Note: the PDK is modified. The flow below ran on IHP SG13G2 with a modified .lib file, in which the cells' delays, pin capacitances and power were randomly rescaled. The results are therefore not those of the original IHP SG13G2. The other PDK files (.lef, .gds, wire RC) are unchanged.

`src/rtl/gcd_arbiter.sv`:
```
// gcd_arbiter: round-robin front end that shares one GCD datapath between
// NUM_REQ requesters. One job is outstanding at a time. The result is held on
// the owner's response port until that requester accepts it.
module gcd_arbiter #(
    parameter int unsigned NUM_REQ = 4,
    parameter int unsigned W       = 32
) (
    input  logic                       clock,
    input  logic                       reset,
    input  logic [NUM_REQ-1:0]         req_valid,
    output logic [NUM_REQ-1:0]         req_ready,
    input  logic [NUM_REQ*W-1:0]       req_x,
    input  logic [NUM_REQ*W-1:0]       req_y,
    output logic [NUM_REQ-1:0]         resp_valid,
    input  logic [NUM_REQ-1:0]         resp_ready,
    output logic [W-1:0]               resp_data,
    output logic                       gcd_in_valid,
    input  logic                       gcd_in_ready,
    output logic [W-1:0]               gcd_x,
    output logic [W-1:0]               gcd_y,
    input  logic [W-1:0]               gcd_out,
    input  logic                       gcd_out_valid,
    output logic [$clog2(NUM_REQ)-1:0] owner,
    output logic                       busy,
    output logic [15:0]                jobs_done
);

    localparam int unsigned PW = $clog2(NUM_REQ);

    localparam logic [1:0] S_IDLE  = 2'd0;
    localparam logic [1:0] S_ISSUE = 2'd1;
    localparam logic [1:0] S_WAIT  = 2'd2;
    localparam logic [1:0] S_RESP  = 2'd3;

    logic [1:0]         state;
    logic [1:0]         state_nxt;
    logic               busy_nxt;
    logic               gcd_in_valid_nxt;
    logic [NUM_REQ-1:0] resp_valid_nxt;

    logic [PW-1:0]      ptr;
    logic [PW-1:0]      grant_idx;
    logic [PW-1:0]      cand;
    logic [PW:0]        cand_sum;
    logic               grant_found;
    logic               grant_fire;
    logic               cap_fire;
    logic               done_fire;

    logic [W-1:0]       op_x;
    logic [W-1:0]       op_y;
    logic [W-1:0]       result;
    logic [15:0]        done_cnt;

    // Round-robin search: first valid requester starting at ptr, wrapping.
    always_comb begin
        grant_found = 1'b0;
        grant_idx   = '0;
        cand_sum    = '0;
        cand        = '0;
        for (int unsigned k = 0; k < NUM_REQ; k++) begin
            cand_sum = {1'b0, ptr} + (PW+1)'(k);
            if (cand_sum >= (PW+1)'(NUM_REQ)) begin
                cand_sum = cand_sum - (PW+1)'(NUM_REQ);
            end
            cand = PW'(cand_sum);
            if (!grant_found && req_valid[cand]) begin
                grant_found = 1'b1;
                grant_idx   = cand;
            end
        end
    end

    // Next-state logic, accept strobe and next values of the decoded outputs.
    always_comb begin
        state_nxt        = state;
        req_ready        = '0;
        grant_fire       = 1'b0;
        cap_fire         = 1'b0;
        done_fire        = 1'b0;
        busy_nxt         = 1'b0;
        gcd_in_valid_nxt = 1'b0;
        resp_valid_nxt   = '0;
        case (state)
            S_IDLE: begin
                if (grant_found && !reset) begin
                    req_ready[grant_idx] = 1'b1;
                    grant_fire           = 1'b1;
                    state_nxt            = S_ISSUE;
                end
            end
            S_ISSUE: begin
                if (gcd_in_ready) begin
                    state_nxt = S_WAIT;
                end
            end
            S_WAIT: begin
                if (gcd_out_valid) begin
                    cap_fire  = 1'b1;
                    state_nxt = S_RESP;
                end
            end
            S_RESP: begin
                if (resp_ready[owner]) begin
                    done_fire = 1'b1;
                    state_nxt = S_IDLE;
                end
            end
            default: state_nxt = S_IDLE;
        endcase
        busy_nxt         = (state_nxt != S_IDLE);
        gcd_in_valid_nxt = (state_nxt == S_ISSUE);
        if (state_nxt == S_RESP) begin
            resp_valid_nxt[owner] = 1'b1;
        end
    end

    // State register with registered handshake/status outputs.
    always_ff @(posedge clock) begin
        if (reset) begin
            state        <= S_IDLE;
            busy         <= 1'b0;
            gcd_in_valid <= 1'b0;
            resp_valid   <= '0;
        end else begin
            state        <= state_nxt;
            busy         <= busy_nxt;
            gcd_in_valid <= gcd_in_valid_nxt;
            resp_valid   <= resp_valid_nxt;
        end
    end

    // Operand/result capture, grant pointer and completed-job counter.
    always_ff @(posedge clock) begin
        if (reset) begin
            ptr      <= '0;
            owner    <= '0;
            op_x     <= '0;
            op_y     <= '0;
            result   <= '0;
            done_cnt <= '0;
        end else begin
            if (grant_fire) begin
                owner <= grant_idx;
                op_x  <= req_x[grant_idx*W +: W];
                op_y  <= req_y[grant_idx*W +: W];
                ptr   <= (grant_idx == PW'(NUM_REQ - 1)) ? '0 : grant_idx + PW'(1);
            end
            if (cap_fire) begin
                result <= gcd_out;
            end
            if (done_fire) begin
                done_cnt <= done_cnt + 16'd1;
            end
        end
    end

    assign gcd_x     = op_x;
    assign gcd_y     = op_y;
    assign resp_data = result;
    assign jobs_done = done_cnt;

endmodule

```
`config.mk`:
```
export PLATFORM = ihp-sg13g2
export DESIGN_NAME = gcd_arbiter
export DESIGN_NICKNAME = d
export VERILOG_FILES = /design/src/rtl/gcd_arbiter.sv
export SDC_FILE = /design/constraint.sdc
export NUM_CORES = 1
export LEC_CHECK = 0
export BUFFER_PORTS_ARGS = -buffer_cell sg13g2_buf_2
export CAP_MARGIN = 25
export CORE_MARGIN = 24
export CORE_UTILIZATION = 52
export CTS_CLUSTER_DIAMETER = 60
export DETAILED_ROUTE_END_ITERATION = 8
export LIB_FILES = /design/modified/sg13g2_stdcell_typ_1p20V_25C.lib
export PLACE_DENSITY = 0.9
export SLEW_MARGIN = 10
export SYNTH_ARGS = -nofsm -noshare
export SYNTH_HDL_FRONTEND = slang
export SYNTH_SLANG_ARGS = --single-unit
export TNS_END_PERCENT = 20
```
`constraint.sdc`:
```
create_clock -name clock -period 3.4 [get_ports clock]
set_clock_uncertainty 0.1 [all_clocks]
set_input_delay 0.68 -clock clock [delete_from_list [all_inputs] [get_ports clock]]
set_output_delay 0.68 -clock clock [all_outputs]
set_load 0.02 [all_outputs]
```
`ihp-sg13g2_excerpts/config.mk`:
```
# Excerpt of ihp-sg13g2/config.mk
# The design's config.mk overrides what is set with ?=.
export DONT_USE_CELLS += \
sg13g2_lgcp_1 \
sg13g2_sighold \
sg13g2_slgcp_1 \
sg13g2_dfrbp_2
export CORE_MARGIN ?= 17.5
export PLACE_DENSITY ?= 0.65
export MIN_ROUTING_LAYER    ?= Metal2
export MAX_ROUTING_LAYER    ?= Metal5
```
`ihp-sg13g2_excerpts/tech.lef`:
```
# Excerpt of ihp-sg13g2/lef/sg13g2_tech.lef
LAYER Metal1
  TYPE ROUTING ;
  DIRECTION HORIZONTAL ;
  PITCH 0.42 ;
  WIDTH 0.16 ;
END Metal1
LAYER Metal2
  TYPE ROUTING ;
  DIRECTION VERTICAL ;
  PITCH 0.48 ;
  WIDTH 0.20 ;
END Metal2
LAYER Metal3
  TYPE ROUTING ;
  DIRECTION HORIZONTAL ;
  PITCH 0.42 ;
  WIDTH 0.20 ;
END Metal3
LAYER Metal4
  TYPE ROUTING ;
  DIRECTION VERTICAL ;
  PITCH 0.48 ;
  WIDTH 0.20 ;
END Metal4
LAYER Metal5
  TYPE ROUTING ;
  DIRECTION HORIZONTAL ;
  PITCH 0.42 ;
  WIDTH 0.20 ;
END Metal5
# Excerpt of ihp-sg13g2/lef/sg13g2_stdcell.lef
SITE CoreSite
  CLASS CORE ;
  SIZE 0.48 BY 3.78 ;
END CoreSite
```
`ihp-sg13g2_excerpts/setRC.tcl`:
```
# Excerpt of ihp-sg13g2/setRC.tcl
# kohm/um and pF/um, for estimates until the routed wires are extracted.
set_layer_rc -layer Metal2 -resistance 2.53519E-03 -capacitance 1.69121E-04
set_layer_rc -layer Metal3 -resistance 1.54329E-03 -capacitance 1.82832E-04
set_layer_rc -layer Metal4 -resistance 6.31424E-04 -capacitance 1.66454E-04
set_layer_rc -layer Metal5 -resistance 6.84051E-04 -capacitance 8.57431E-05
set_wire_rc -signal -resistance 2.07259E-03 -capacitance 1.73072E-04
set_wire_rc -clock -resistance 2.48603E-03 -capacitance 1.44812E-04
```
`ihp-sg13g2_excerpts/modified/cells.lib`:
```
/* modified .lib: these are not the original PDK's values */
/* An excerpt, not the whole library; the values are the modified ones that the flow read. It holds,
   for a selection of cell families, the type with the most total area after synthesis of the first
   run. Some cells of the worst setup path after layout of the first run are included. Some of that
   path's arcs have their delay table, with only the index points near the path's slews and loads.
   Where several tables fit an arc's edges, the slowest sets its delay; tables that set no delay on
   this path are left out. Further tables are examples, with their first few index points only.
   Everything else is left out. */
/* /design/modified/sg13g2_stdcell_typ_1p20V_25C.lib (modified) */
library (sg13g2_stdcell_typ_1p20V_25C) {
  delay_model : table_lookup;
  capacitive_load_unit (1,pf);
  leakage_power_unit : "1pW";
  time_unit : "1ns";
  voltage_unit : "1V";
  nom_voltage : 1.2;
  power_lut_template (POWER_7x7ds1) {
    variable_1 : input_transition_time;
    variable_2 : total_output_net_capacitance;
  }
  lu_table_template (TIMING_DELAY_7x7ds1) {
    variable_1 : input_net_transition;
    variable_2 : total_output_net_capacitance;
  }
  power_lut_template (passive_POWER_7x1ds1) {
    variable_1 : input_transition_time;
  }
  cell (sg13g2_a221oi_1) {
    area : 14.5152;
    cell_leakage_power : 301.505;
    pin (Y) {
      direction : "output";
      function : "!((A1*A2)+(B1*B2)+C1)";
      timing () {
        related_pin : "B2";
        timing_sense : negative_unate;
        timing_type : combinational;
        when : "(A1 * !A2 * B1 * !C1)";
        cell_rise (TIMING_DELAY_7x7ds1) {
          index_1 ("0.0186, 0.0966, 0.174");
          index_2 ("0.001, 0.0234");
          values ( \
            "0.128803, 0.36828", \
            "0.16352, 0.405108", \
            "0.188987, 0.437209" \
          );
        }
      }
      internal_power () {
        related_pin : "C1";
        rise_power (POWER_7x7ds1) {
          index_1 ("0.0186, 0.0966");
          index_2 ("0.001, 0.0234");
          values ( \
            "0.00386995, 0.00419442", \
            "0.00372116, 0.00394626" \
          );
        }
      }
    }
    pin (A1) {
      direction : "input";
      capacitance : 0.00293688;
    }
    pin (A2) {
      direction : "input";
      capacitance : 0.00297245;
    }
    pin (B1) {
      direction : "input";
      capacitance : 0.00289528;
    }
    pin (B2) {
      direction : "input";
      capacitance : 0.00299038;
    }
    pin (C1) {
      direction : "input";
      capacitance : 0.00282734;
    }
  }
  cell (sg13g2_and3_1) {
    area : 12.7008;
    cell_leakage_power : 244.926;
    pin (X) {
      direction : "output";
      function : "(A*B*C)";
      timing () {
        related_pin : "A";
        timing_sense : positive_unate;
        timing_type : combinational;
        cell_rise (TIMING_DELAY_7x7ds1) {
          index_1 ("0.0186, 0.0966");
          index_2 ("0.001, 0.0234, 0.039");
          values ( \
            "0.0791124, 0.145647, 0.184334", \
            "0.107096, 0.17408, 0.213021" \
          );
        }
      }
    }
    pin (A) {
      direction : "input";
      capacitance : 0.00377822;
    }
    pin (B) {
      direction : "input";
      capacitance : 0.00374647;
    }
    pin (C) {
      direction : "input";
      capacitance : 0.0037585;
    }
  }
  cell (sg13g2_buf_1) {
    area : 7.2576;
    cell_leakage_power : 132.38;
    pin (X) {
      direction : "output";
      function : "A";
    }
    pin (A) {
      direction : "input";
      capacitance : 0.00233129;
    }
  }
  cell (sg13g2_buf_2) {
    area : 9.072;
    pin (X) {
      direction : "output";
      function : "A";
      timing () {
        related_pin : "A";
        timing_sense : positive_unate;
        timing_type : combinational;
        cell_rise (TIMING_DELAY_7x7ds1) {
          index_1 ("0.0186, 0.0966");
          index_2 ("0.001, 0.0468, 0.078");
          values ( \
            "0.0487794, 0.109796, 0.147871", \
            "0.0813523, 0.143309, 0.181343" \
          );
        }
      }
    }
    pin (A) {
      direction : "input";
      capacitance : 0.00269784;
    }
  }
  cell (sg13g2_dfrbpq_1) {
    area : 48.9888;
    cell_leakage_power : 832.141;
    pin (Q) {
      direction : "output";
      function : "IQ";
      timing () {
        related_pin : "CLK";
        timing_sense : non_unate;
        timing_type : rising_edge;
        cell_rise (TIMING_DELAY_7x7ds1) {
          index_1 ("0.0186, 0.0966, 0.174");
          index_2 ("0.001, 0.0234");
          values ( \
            "0.142244, 0.201616", \
            "0.176434, 0.236329", \
            "0.199792, 0.259578" \
          );
        }
      }
    }
    pin (CLK) {
      direction : "input";
      capacitance : 0.00340671;
      internal_power () {
        rise_power (passive_POWER_7x1ds1) {
          index_1 ("0.0186, 0.0966");
          values ( \
            "0.00850604, 0.00820859" \
          );
        }
      }
    }
    pin (D) {
      direction : "input";
      capacitance : 0.00174613;
    }
    pin (RESET_B) {
      direction : "input";
      capacitance : 0.00625659;
    }
    ff (IQ,IQN) {
      clear : "RESET_B'";
      clocked_on : "CLK";
      next_state : "D";
    }
  }
  cell (sg13g2_inv_1) {
    area : 5.4432;
    cell_leakage_power : 119.706;
    pin (Y) {
      direction : "output";
      function : "!(A)";
      timing () {
        related_pin : "A";
        timing_sense : negative_unate;
        timing_type : combinational;
        cell_rise (TIMING_DELAY_7x7ds1) {
          index_1 ("0.0186, 0.0966, 0.174");
          index_2 ("0.001, 0.0234");
          values ( \
            "0.0213873, 0.0882928", \
            "0.0414267, 0.132474", \
            "0.0514377, 0.167471" \
          );
        }
      }
    }
    pin (A) {
      direction : "input";
      capacitance : 0.00430117;
    }
  }
  cell (sg13g2_mux4_1) {
    area : 38.1024;
    cell_leakage_power : 544.021;
    pin (X) {
      direction : "output";
      function : "(A0*(!S0*!S1))+(A1*(S0*!S1))+(A2*(!S0*S1))+(A3*(S0*S1))";
      timing () {
        related_pin : "A0";
        timing_sense : positive_unate;
        timing_type : combinational;
        cell_rise (TIMING_DELAY_7x7ds1) {
          index_1 ("0.0186, 0.0966, 0.174");
          index_2 ("0.001, 0.0234, 0.039");
          values ( \
            "0.188365, 0.29753, 0.359135", \
            "0.233511, 0.34286, 0.404488", \
            "0.271264, 0.381912, 0.443569" \
          );
        }
      }
    }
    pin (A0) {
      direction : "input";
      capacitance : 0.00286587;
    }
    pin (A1) {
      direction : "input";
      capacitance : 0.00284253;
    }
    pin (A2) {
      direction : "input";
      capacitance : 0.00286448;
    }
    pin (A3) {
      direction : "input";
      capacitance : 0.00292809;
    }
    pin (S0) {
      direction : "input";
      capacitance : 0.00849624;
    }
    pin (S1) {
      direction : "input";
      capacitance : 0.00516859;
    }
  }
  cell (sg13g2_nand2_1) {
    area : 7.2576;
    pin (Y) {
      direction : "output";
      function : "!(A*B)";
      timing () {
        related_pin : "B";
        timing_sense : negative_unate;
        timing_type : combinational;
        cell_fall (TIMING_DELAY_7x7ds1) {
          index_1 ("0.0186, 0.0966, 0.174");
          index_2 ("0.001, 0.0234");
          values ( \
            "0.0490853, 0.179445", \
            "0.0835722, 0.231084", \
            "0.10356, 0.274903" \
          );
        }
      }
    }
    pin (A) {
      direction : "input";
      capacitance : 0.00383829;
    }
    pin (B) {
      direction : "input";
      capacitance : 0.0039609;
    }
  }
  cell (sg13g2_nand3_1) {
    area : 9.072;
    cell_leakage_power : 140.368;
    pin (Y) {
      direction : "output";
      function : "!(A*B*C)";
    }
    pin (A) {
      direction : "input";
      capacitance : 0.00383009;
    }
    pin (B) {
      direction : "input";
      capacitance : 0.00400262;
    }
    pin (C) {
      direction : "input";
      capacitance : 0.0039623;
    }
  }
  cell (sg13g2_nor2_1) {
    area : 7.2576;
    cell_leakage_power : 155.896;
    pin (Y) {
      direction : "output";
      function : "!(A+B)";
      timing () {
        related_pin : "B";
        timing_sense : negative_unate;
        timing_type : combinational;
        cell_rise (TIMING_DELAY_7x7ds1) {
          index_1 ("0.174, 0.3294");
          index_2 ("0.001, 0.0234");
          values ( \
            "0.0551259, 0.18443", \
            "0.0682785, 0.229995" \
          );
        }
      }
    }
    pin (A) {
      direction : "input";
      capacitance : 0.00364882;
    }
    pin (B) {
      direction : "input";
      capacitance : 0.00350287;
    }
  }
  cell (sg13g2_o21ai_1) {
    area : 9.072;
    cell_leakage_power : 176.03;
    pin (Y) {
      direction : "output";
      function : "!((A1+A2)*B1)";
      timing () {
        related_pin : "A2";
        timing_sense : negative_unate;
        timing_type : combinational;
        cell_fall (TIMING_DELAY_7x7ds1) {
          index_1 ("0.3294, 0.6408, 1.263");
          index_2 ("0.039, 0.0648");
          values ( \
            "0.358967, 0.4879", \
            "0.457065, 0.605455", \
            "0.600758, 0.787549" \
          );
        }
      }
      internal_power () {
        related_pin : "B1";
        rise_power (POWER_7x7ds1) {
          index_1 ("0.0186, 0.0966, 0.174");
          index_2 ("0.001, 0.0234, 0.039");
          values ( \
            "0.00144996, 0.00188966, 0.00188313", \
            "0.00131865, 0.00168758, 0.00172094", \
            "0.0014456, 0.00156373, 0.00168047" \
          );
        }
      }
    }
    pin (A1) {
      direction : "input";
      capacitance : 0.00414701;
    }
    pin (A2) {
      direction : "input";
      capacitance : 0.00410894;
    }
    pin (B1) {
      direction : "input";
      capacitance : 0.00394784;
    }
  }
  cell (sg13g2_or4_1) {
    area : 14.5152;
    cell_leakage_power : 141.484;
    pin (X) {
      direction : "output";
      function : "(A+B+C+D)";
      timing () {
        related_pin : "A";
        timing_sense : positive_unate;
        timing_type : combinational;
        cell_rise (TIMING_DELAY_7x7ds1) {
          index_1 ("0.0186, 0.0966, 0.174");
          index_2 ("0.001, 0.0234");
          values ( \
            "0.0722785, 0.146794", \
            "0.118374, 0.192726", \
            "0.150227, 0.225901" \
          );
        }
      }
    }
    pin (A) {
      direction : "input";
      capacitance : 0.00377826;
    }
    pin (B) {
      direction : "input";
      capacitance : 0.00364584;
    }
    pin (C) {
      direction : "input";
      capacitance : 0.00359801;
    }
    pin (D) {
      direction : "input";
      capacitance : 0.00347814;
    }
  }
  cell (sg13g2_tiehi) {
    area : 7.2576;
    cell_leakage_power : 101.035;
    pin (L_HI) {
      direction : "output";
      function : "1";
    }
  }
  cell (sg13g2_xor2_1) {
    area : 14.5152;
    cell_leakage_power : 367.786;
    pin (X) {
      direction : "output";
      function : "(A^B)";
      timing () {
        related_pin : "A";
        timing_sense : non_unate;
        timing_type : combinational;
        cell_rise (TIMING_DELAY_7x7ds1) {
          index_1 ("0.0186, 0.0966");
          index_2 ("0.001, 0.0234, 0.039");
          values ( \
            "0.0640116, 0.207827, 0.306326", \
            "0.0952002, 0.243906, 0.342725" \
          );
        }
      }
    }
    pin (A) {
      direction : "input";
      capacitance : 0.00677942;
    }
    pin (B) {
      direction : "input";
      capacitance : 0.00606002;
    }
  }
}
```
The following results are with the modified .lib, not the original.
# The excerpt's cells in the synthesized netlist of the first run
# synth_cells_by_type
cell_type,n,total_area_um2
dfrbpq_1,124,6074.6
o21ai_1,135,1224.7
a221oi_1,65,943.5
and3_1,68,863.7
nand3_1,71,644.1
buf_1,85,616.9
nand2_1,74,537.1
xor2_1,13,188.7
nor2_1,23,166.9
buf_2,13,117.9
inv_1,8,43.5
mux4_1,1,38.1
or4_1,2,29.0
tiehi,1,7.3
other types (18),209,2275.3
all cells,892,13771.3

# Worst setup path after layout of the first run, arc by arc
# Extracted parasitics: loads include the wires, and delays are computed at the effective capacitance, not at the whole load.
# layout_path_start
kind,input -> output
input_arrival_ns,0.6800
# layout_path_arcs
cell_type,pins,edge_in_out,input_wire_delay_ns,input_transition_ns,fanout,load_pF,cell_delay_ns
buf_2,A -> X,rise -> rise,0.0002,0.0003,5,0.0270,0.0753
nand2_1,B -> Y,rise -> fall,0.0004,0.0556,1,0.0044,0.0867
a221oi_1,B2 -> Y,fall -> rise,0.0000,0.0772,3,0.0197,0.3559
o21ai_1,A2 -> Y,rise -> fall,0.0003,0.3618,7,0.0430,0.3890
nor2_1,B -> Y,fall -> rise,0.0010,0.3178,1,0.0044,0.0911
buf_2,A -> X,rise -> rise,0.0000,0.0772,1,0.0262,0.1068
# layout_path_end
arrival_ns,1.7874
required_time_ns,2.6200
path_slack_ns,0.8326

The following results are with the modified .lib, not the original.
==> impl_metrics.env, run 1 <==
export IMPL_fin_crit_ns=2.57
export IMPL_fanout_violations=1
export IMPL_synth_top_area_share_pct=44.1
export IMPL_antenna_found_initial=0
export IMPL_dr_wl_metal4_mm=2.87
export IMPL_cts_resized=0
export IMPL_cts_setup_buffers=0
export IMPL_synth_comb_area_leader="compound AO/OA/AOI/OAI gates"
export IMPL_ir_worst_vdd_mv=4.96
export IMPL_tapCellCount=0
export IMPL_r2r_cells=9
export IMPL_via_per_inst=6.22
export IMPL_power_static_leakage_nw=830
export IMPL_insertion_delay_ns=0.31
export IMPL_tightestPinTransition_ns=0.602
export IMPL_dpl_hpwl_mm=40.0
export IMPL_routed_wl_mm=50.9
export IMPL_period_share_pct=75.5
export IMPL_yosysSeqAreaShare_pct=44.1
export IMPL_cp_data_arrival_time_ns=1.79
export IMPL_synthToLayoutAreaGrowth_pct=46.4
export IMPL_drt_metal2_wl_mm=25.0
export IMPL_fin_util_pct=78.0
export IMPL_crit_path_start_kind="input pin"
export IMPL_grt_max_degree=17
export IMPL_yosys_warnings=1
export IMPL_cts_sinks=124
export IMPL_cts_buffer_depth=3
export IMPL_regToRegEndpoint="gcd_x[14]"
export IMPL_hold_depth=2
export IMPL_place_area_mm2=0.0186
export IMPL_yosysMostFrequentCell="o21ai_1"
export IMPL_synth_common_cells="o21ai_1 (135), dfrbpq_1 (124), a21oi_1 (101)"
export IMPL_synth_ff_type="dfrbpq_1"
export IMPL_grt_pass1_wl_mm=72.6
export IMPL_cts_buffers_inserted=49
export IMPL_violations="max-fanout violations"
export IMPL_regToRegStartpoint="ptr[1]"
export IMPL_cts_root_buffer_cell="buf_8"
export IMPL_setup_violations=0
export IMPL_synth_compound_area_share_pct=28.6
export IMPL_crit_type="in -> out"
export IMPL_fin_setup_tns_ns=0
export IMPL_num_vias=9441
export IMPL_h_tree_depth=5
export IMPL_dieArea_mm2=0.0444
export IMPL_rsz0062_at_grt="false"
export IMPL_core_mm2=0.0258
export IMPL_hold_class="reg -> reg"
export IMPL_holdPathEnd="resp_data[12]"
export IMPL_grt_pass1_vias=9441
export IMPL_ys_ff_latch=124
export IMPL_ctsHoldBuffers=0
export IMPL_ioPinCount=424
export IMPL_start_util_pct=53.3
export IMPL_ant_nets=0
export IMPL_wl_metal3_mm=23.1
export IMPL_gp_congestion=0.647
export IMPL_grt_usage_pct=14.6
export IMPL_layout_drive_gt1_share_pct=31.6
export IMPL_slew_violations=0
export IMPL_netlist_top_cells_area="dfrbpq_1 (44%), o21ai_1 (8.9%), a221oi_1 (6.9%), a21oi_1 (6.7%), and3_1 (6.3%)"
export IMPL_row_count=42
export IMPL_detail_route_wl_per_cell_um=33.5
export IMPL_nNetsFinal=1817
export IMPL_outcome="complete, but fails checks"
export IMPL_synth_cells=892
export IMPL_drc_errors=0
export IMPL_first_pass_iters=4
export IMPL_synth_cell_types=32
export IMPL_hold_violations=0
export IMPL_diodes=0
export IMPL_fmax_ghz=0.390
export IMPL_netlist_area_mm2=0.0138
export IMPL_drv_cap=0
export IMPL_synth_area_leader_cell="dfrbpq_1"
export IMPL_die_h_um=211
export IMPL_drt_iter0_markers=823
export IMPL_final_cell_area_mm2=0.0202
export IMPL_overflow=0
export IMPL_routed_top_layer="Metal5"
export IMPL_crit_fanout=7
export IMPL_cts_tree="done"
export IMPL_slew_headroom_pct=76.0
export IMPL_crit_required_ns=2.62
export IMPL_portBuffers=423
export IMPL_endpoint_kind="primary output"
export IMPL_power_per_cell_area_mw_per_mm2=257
export IMPL_min_delay_start="resp_data[12]"
export IMPL_synth_xor_area_share_pct=1.69
export IMPL_synth_simple_gate_area_share_pct=18.7
export IMPL_reg2reg_setup_slack_ns=1.29
export IMPL_synth_mux_area_share_pct=0.277
export IMPL_avgSynthCellArea_um2=15.4
export IMPL_clk_pin_slew_worst_paths_ns=0.02
export IMPL_die_w_um=211
-- worst max-delay path: stages --
cell,delay [ns]
buf_2,0.08
nand2_1,0.09
a221oi_1,0.36
o21ai_1,0.39
nor2_1,0.09
buf_2,0.11
-- cell type report --
class	count	area, um2
clock buffers	53	1560
fillers	1041	5670
inverters	8	43.5
multi-input cells	655	6780
flip-flops and latches	124	6070
tie cells	124	900
repair buffers	555	4800
-- layout by cell type, fill, tap and decap left out, drive strengths merged --
cell type and n:
buf 608, or4 2, nand4 6, mux4 1
or2 1, nor4 2, or3 2, and2 6
nand2 75, tiehi 124, nand3 71, a221oi 65
and4 2, xnor2 3, xor2 13, dfrbpq 124
a21oi 102, nand2b 1, nor3 7, nor2b 4
nor2 23, and3 68, o21ai 135, a21o 66
inv 8
-- report_power, final --
group / internal [W] / switching, W
Combinational: 0.000452 / 0.000648
Clock: 0.00168 / 0.000625
Sequential: 0.00168 / 0.0000906
-- state kept, by name, indices dropped and copies added, names as in the netlist --
signal        count
resp_valid        4
gcd_y            32
resp_data        32
gcd_x            32
gcd_in_valid      1
owner             2
state             2
ptr               2
busy              1
jobs_done        16
-- layer usage --
metal | vias up | track usage (%)
Metal5 | - | 0
Metal4 | 5 | 0.511
Metal3 | 472 | 23.3
Metal2 | 4438 | 35.8
Metal1 | 4526 | -
-- cell families after synthesis --
| group | Yosys count |
|---|---|
| flip-flops | 124 |
| buffers and inverters | 112 |
| other | 1 |
| AND/OR/NAND/NOR | 270 |
| multiplexers | 1 |
| XOR/XNOR | 16 |
| AO/OA/AOI/OAI | 368 |
-- through the flow --
stage                     instances  hold WS, ns  worst slack, ns  power, W
after detailed placement       1466        0.210            0.798   0.00285
after CTS                      1519        0.216            0.833   0.00516
final                          1519        0.219            0.833   0.00518
after global placement         1466        0.202            0.833   0.00282
after global routing           1519        0.246            0.770   0.00535
after floorplan                1015        0.250             1.19   0.00240
-- worst max path at each step --
stage / to / slack [ns] / startpoint
finish: req_ready[0] / 0.83 / req_valid[0]
global placement: gcd_x[16] / 0.83 / req_valid[0]
floorplan: req_ready[0] / 1.19 / req_valid[0]
global route: req_ready[0] / 0.77 / req_valid[0]
detailed placement: gcd_x[14] / 0.80 / req_valid[2]
CTS: req_ready[0] / 0.83 / req_valid[0]
Note: power is estimated with default switching activity, not from simulation.
==> run 2: changes to the inputs <==
Settings changed: ABC_AREA from default to 1, CORE_UTILIZATION 52 to 46, PLACE_DENSITY 0.9 to 0.8.
Clock period 3.4 ns to 2.3 ns, I/O delays scaled along.
The following results are with the modified .lib, not the original.
==> impl_metrics.env, run 2 <==
export IMPL_outcome="complete, but fails checks"
export IMPL_violations="max-fanout violations"
export IMPL_drt_iter0_markers=648
export IMPL_slew_violations=0
export IMPL_r2r_cells=17
export IMPL_diodes=0
export IMPL_final_cell_mix="buf_2 (441), inv_1 (227), nor3_1 (154), nor2_1 (152), nor2b_2 (131)"
export IMPL_finalPower_w=0.0119
export IMPL_n_fill_cell=1938
export IMPL_cts_tree="done"
export IMPL_grt_pass1_vias=9977
export IMPL_dieArea_mm2=0.0575
export IMPL_via_per_inst=5.04
export IMPL_holdPathEnd="resp_data[19]"
export IMPL_row_count=50
export IMPL_cp_data_arrival_time_ns=1.62
export IMPL_ant_nets=0
export IMPL_cts_sinks=124
export IMPL_period_share_pct=94.9
export IMPL_crit_type="reg -> out"
export IMPL_endpoint_kind="primary output"
export IMPL_synth_ff_type="dfrbpq_1"
export IMPL_intPower_w=0.00711
export IMPL_tapCellCount=0
export IMPL_path_cells="buf_8 -> buf_2 -> a21oi_2 -> nor2b_1 -> nor2_1 -> inv_2 -> nor3_2 -> nor3_2 -> buf_8 -> nand2_2 -> nor2_2 -> buf_2"
export IMPL_hold_violations=0
export IMPL_layout_drive_gt1_share_pct=41.4
export IMPL_num_vias=9564
export IMPL_cts_buffers_inserted=49
export IMPL_dpl_hpwl_mm=42.5
export IMPL_netlist_area_mm2=0.0169
export IMPL_wl_metal3_mm=24.4
export IMPL_first_pass_iters=5
export IMPL_dp_cells=1835
export IMPL_routed_wl_mm=50.5
export IMPL_comb_power_share_pct=48.3
export IMPL_fmax_ghz=0.458
export IMPL_grt_usage_pct=11.2
export IMPL_h_tree_depth=5
export IMPL_start_util_pct=46.7
export IMPL_hold_depth=2
export IMPL_synth_cell_types=28
export IMPL_ir_worst_vdd_mv=10.3
export IMPL_ys_ff_latch=124
export IMPL_antenna_found_initial=0
export IMPL_clk_pin_slew_worst_paths_ns=0.02
export IMPL_regToRegEndpoint="gcd_x[25]"
export IMPL_yosysMostFrequentCell="inv_1"
export IMPL_drv_cap=0
export IMPL_dr_wl_metal4_mm=1.26
export IMPL_grt_pass1_wl_mm=73.0
export IMPL_crit_family="simple AND/OR/NAND/NOR gates"
export IMPL_yosysSeqAreaShare_pct=35.9
export IMPL_drt_metal2_wl_mm=24.9
export IMPL_synth_top_area_share_pct=35.9
export IMPL_power_per_cell_area_mw_per_mm2=521
export IMPL_fin_crit_ns=2.18
export IMPL_synth_area_leader_cell="dfrbpq_1"
export IMPL_netlist_top_cells_area="dfrbpq_1 (36%), nor2b_2 (9.8%), nor3_1 (8.3%), inv_1 (7.3%), nor3_2 (6.8%)"
export IMPL_hold_class="reg -> reg"
export IMPL_synthToLayoutAreaGrowth_pct=35.5
export IMPL_drc_errors=0
export IMPL_clock_power_share_pct=28.5
export IMPL_crit_required_ns=1.74
export IMPL_detail_route_wl_per_cell_um=26.6
export IMPL_pwr_share_seq_pct=23.2
export IMPL_power_static_leakage_nw=1650
export IMPL_overflow=0
export IMPL_mostFrequentLayoutCell="buf_2"
export IMPL_max_stage_delay_ns=0.19
export IMPL_slew_headroom_pct=90.5
export IMPL_avgSynthCellArea_um2=13.6
export IMPL_setup_violations=0
export IMPL_cts_root_buffer_cell="buf_8"
export IMPL_tightestPinTransition_ns=0.238
export IMPL_synth_common_cells="inv_1 (227), nor3_1 (154), nor2_1 (153)"
export IMPL_cts_buffer_depth=3
export IMPL_synth_cells=1247
export IMPL_ioPinCount=424
export IMPL_min_delay_start="resp_data[19]"
export IMPL_portBuffers=423
export IMPL_fanout_violations=1
export IMPL_regToRegStartpoint="ptr[0]"
export IMPL_die_w_um=240
export IMPL_core_mm2=0.0362
export IMPL_finalNonFillerCells=1896
export IMPL_nNetsFinal=2194
export IMPL_crit_path_start_kind="flip-flop"
export IMPL_crit_fanout=7
export IMPL_insertion_delay_ns=0.31
export IMPL_grt_max_degree=17
export IMPL_slowest_stage="dfrbpq_2"
export IMPL_p_switching_w=0.00481
export IMPL_reg2reg_setup_slack_ns=0.27
export IMPL_gp_congestion=0.648
export IMPL_die_h_um=240
export IMPL_yosys_warnings=1
export IMPL_netSwitchingFraction_pct=40.4
export IMPL_worst_path_buf_inv=5
run 2: logic make-up after synthesis:
family | after synthesis | share of synthesized area [%]
XOR/XNOR | 3 | 0.258
AO/OA/AOI/OAI | 115 | 6.29
buffers and inverters | 340 | 17.1
other | 1 | 0.0429
flip-flops | 124 | 35.9
AND/OR/NAND/NOR | 664 | 40.3
run 2: metrics by stage:
| stage | worst slack (ns) | hold WS (ns) | setup TNS (ns) | util, % | cell area (um2) |
|---|---|---|---|---|---|
| 6_report | 0.116 | 0.168 | 0 | 63.3 | 22900 |
| 5_1_grt | -0.00568 | 0.141 | -0.00568 | 63.3 | 22900 |
| 4_1_cts | 0.00926 | 0.168 | 0 | 63.1 | 22800 |
| 3_5_place_dp | 0.128 | 0.165 | 0 | 58.7 | 21200 |
| 3_3_place_gp | 0.150 | 0.160 | 0 | 58.7 | 21200 |
| 2_1_floorplan | 0.358 | 0.203 | 0 | - | 17800 |
run 2: worst reg2reg max path: stages (launching register included):
cell and delay, ns:
dfrbpq_2 0.19, buf_8 0.09, buf_2 0.08, a21oi_2 0.12
nor2b_1 0.13, nor2_1 0.06, inv_2 0.06, nor3_2 0.04
nor3_2 0.17, buf_8 0.12, buf_1 0.13, buf_1 0.19
buf_1 0.19, nor3_1 0.07, nor2_2 0.06, inv_2 0.03
nor3_2 0.06, nor2b_2 0.03
run 2: timing repair:
| item | CTS | global route |
|---|---|---|
| hold buffers | 0 | 0 |
| pin swaps | 1 | 4 |
| setup buffers | 1 | 7 |
| setup endpoints to repair | 2 | 4 |
| resized for setup | 3 | 4 |
run 2: area by class of cell:
cell class	count	area [um2]	share of cell area, %
Multi-Input combinational cell	782	7930	34.6
Sequential cell	124	6080	26.5
Timing Repair Buffer	550	4890	21.3
Clock buffer	53	1560	6.82
Inverter	263	1540	6.74
Tie cell	124	900	3.93
run 2: layer usage:
metal / global-route usage, % / up-vias / part of all wire (%)
Metal5: 0 / - / 0.0079
Metal4: 0.135 / 2 / 2.5
Metal3: 19.5 / 213 / 48
Metal2: 26.0 / 4270 / 49
Metal1: - / 5079 / -
run 2: worst max-delay path by stage:
stage / from / end / depth (start not counted)
global route: ptr[0] / req_ready[2] / 15
floorplan: req_valid[1] / req_ready[0] / 13
CTS: ptr[0] / req_ready[0] / 12
global placement: req_valid[0] / req_ready[0] / 13
detailed placement: req_valid[0] / req_ready[0] / 13
finish: ptr[0] / req_ready[1] / 12
run 2: power by group through the flow:
| stage | Combinational [W] | Clock, W | Sequential, W |
|---|---|---|---|
| after floorplan | 0.00490 | 0 | 0.00292 |
| after global placement | 0.00551 | 0 | 0.00277 |
| after detailed placement | 0.00561 | 0 | 0.00278 |
| after CTS | 0.00570 | 0.00344 | 0.00277 |
| after global routing | 0.00627 | 0.00357 | 0.00279 |
| final | 0.00576 | 0.00339 | 0.00276 |
==> run 3: changes to the inputs <==
==> constraint.sdc (replaced) <==
create_clock -name clock -period 2.3 [get_ports clock]
set_clock_uncertainty 0.1 [all_clocks]
set_input_delay 0.23 -clock clock [delete_from_list [all_inputs] [get_ports clock]]
set_output_delay 0.23 -clock clock [all_outputs]
set_load 0.02 [all_outputs]
The following results are with the modified .lib, not the original.
==> impl_metrics.env, run 3 (same netlist as run 2, synthesis figures left out) <==
export IMPL_outcome="complete, but fails checks"
export IMPL_violations="max-fanout violations"
export IMPL_path_cells="buf_4 -> nor2_1 -> a21oi_1 -> nor2b_2 -> nor2_2 -> inv_4 -> nor2_2 -> inv_2 -> a21oi_2 -> buf_2 -> nand2_2 -> buf_2 -> buf_2 -> nor2_2 -> buf_2"
export IMPL_clk_pin_slew_worst_paths_ns=0.02
export IMPL_crit_type="reg -> out"
export IMPL_drc_errors=0
export IMPL_ir_worst_vdd_mv=8.09
export IMPL_hold_depth=4
export IMPL_crit_path_start_kind="flip-flop"
export IMPL_dp_cells=1826
export IMPL_dpl_hpwl_mm=41.6
export IMPL_rsz0062_at_grt="false"
export IMPL_routed_wl_mm=52.3
export IMPL_die_h_um=240
export IMPL_min_delay_start="gcd_in_ready"
export IMPL_hold_violations=0
export IMPL_drv_cap=0
export IMPL_dp_slack_ns=0.142
export IMPL_die_w_um=240
export IMPL_antenna_found_initial=0
export IMPL_cts_buffers_inserted=49
export IMPL_period_share_pct=93.7
export IMPL_post_route_worst_setup_slack_ns=0.146
export IMPL_gp_congestion=0.642
export IMPL_ioPinCount=424
export IMPL_tightestPinTransition_ns=0.305
export IMPL_setup_violations=0
export IMPL_drt_iter0_markers=603
export IMPL_via_per_inst=5.12
export IMPL_num_vias=9798
export IMPL_finalNonFillerCells=1915
export IMPL_slowest_stage="dfrbpq_2"
export IMPL_nNetsFinal=2213
export IMPL_h_tree_depth=5
export IMPL_ant_nets=0
export IMPL_cp_data_arrival_time_ns=1.82
export IMPL_fmax_ghz=0.464
export IMPL_endpoint_kind="primary output"
export IMPL_cts_buffer_depth=3
export IMPL_grt_pass1_vias=10300
export IMPL_cts_tree="done"
export IMPL_overflow=0
export IMPL_worst_path_buf_inv=7
export IMPL_regToRegStartpoint="ptr[0]"
export IMPL_synthToLayoutAreaGrowth_pct=37.5
export IMPL_fin_setup_tns_ns=0
export IMPL_final_cell_mix="buf_2 (439), inv_1 (227), nor3_1 (154), nor2_1 (153), nor2b_2 (130)"
export IMPL_finalPower_w=0.0118
export IMPL_drt_metal2_wl_mm=26.2
export IMPL_diodes=0
export IMPL_layout_drive_gt1_share_pct=40.5
export IMPL_power_static_leakage_nw=1610
export IMPL_slew_headroom_pct=87.8
export IMPL_grt_max_degree=17
export IMPL_regToRegEndpoint="gcd_y[13]"
export IMPL_mostFrequentLayoutCell="buf_2"
export IMPL_portBuffers=423
export IMPL_first_pass_iters=4
export IMPL_fanout_violations=1
export IMPL_crit_family="buffers and inverters"
export IMPL_crit_fanout=7
export IMPL_row_count=50
export IMPL_fin_util_pct=64.2
export IMPL_r2r_cells=20
export IMPL_critical_path_most_common_cell="buf_2"
export IMPL_grt_usage_pct=11.8
export IMPL_start_util_pct=46.7
export IMPL_power_per_cell_area_mw_per_mm2=506
export IMPL_tapCellCount=0
export IMPL_cts_root_buffer_cell="buf_8"
export IMPL_dieArea_mm2=0.0575
export IMPL_holdPathEnd="gcd_in_valid"
export IMPL_reg2reg_setup_slack_ns=0.32
export IMPL_slew_violations=0
export IMPL_fin_crit_ns=2.15
export IMPL_insertion_delay_ns=0.32
export IMPL_hold_class="in -> reg"
export IMPL_dr_wl_metal4_mm=1.55
export IMPL_crit_required_ns=1.97
export IMPL_max_stage_delay_ns=0.21
export IMPL_cts_sinks=124
export IMPL_core_mm2=0.0362
export IMPL_wl_metal3_mm=24.4
export IMPL_detail_route_wl_per_cell_um=27.3
export IMPL_grt_pass1_wl_mm=76.3
-- run 3: cell count changes in the layout (fill, tap and decap cells not counted), sizes merged --
cell and change:
buf -13, dlygate4sd3 +32
-- run 3: final cells by class --
class,count,area [um2]
Fill cell,1948,12900
Timing Repair Buffer,569,5240
Clock buffer,53,1560
Multi-Input combinational cell,782,7930
Sequential cell,124,6080
Tie cell,124,900
Inverter,263,1540
-- run 3: where the power goes --
part | internal, W | switching, W
Clock | 0.00248 | 0.000941
Sequential | 0.00261 | 0.000149
Combinational | 0.00187 | 0.00370
Total | 0.00696 | 0.00479
-- run 3: worst max-delay path by stage --
stage,startpoint,to,depth (start not counted)
after floorplan,ptr[0],req_ready[0],12
after global placement,ptr[0],gcd_y[23],17
after detailed placement,ptr[0],gcd_x[0],17
after CTS,ptr[0],req_ready[1],15
after global routing,ptr[0],req_ready[1],15
final,ptr[0],req_ready[1],15
-- run 3: layer usage --
layer / global-route usage [%] / vias up / part of all wire, %
Metal3: 19.6 / 256 / 47
Metal5: 0.0779 / - / 0.22
Metal2: 28.0 / 4421 / 50
Metal4: 0.218 / 6 / 3.0
Metal1: - / 5115 / -
-- run 3: worst min-delay path, cell delays in order --
cell and delay, ns:
buf_2 0.05, nor3_1 0.03, nor2_1 0.07, nor2_1 0.03
-- run 3: metrics by stage --
step | hold slack, ns | area (um2)
final | 0.0331 | 23200
after global placement | 0.161 | 21100
after detailed placement | 0.162 | 21100
after floorplan | 0.203 | 17800
after CTS | 0.00901 | 23200
after global routing | 0.0231 | 23200
-- run 3: timing repair --
| action | 4_1_cts | 5_1_grt |
|---|---|---|
| setup buffers | 4 | 0 |
| hold buffers | 32 | 0 |
| pin swaps | 2 | 0 |
| endpoints found under the hold margin | 32 | 0 |
| endpoints found under the setup margin | 4 | 4 |
| resized for setup | 1 | 4 |
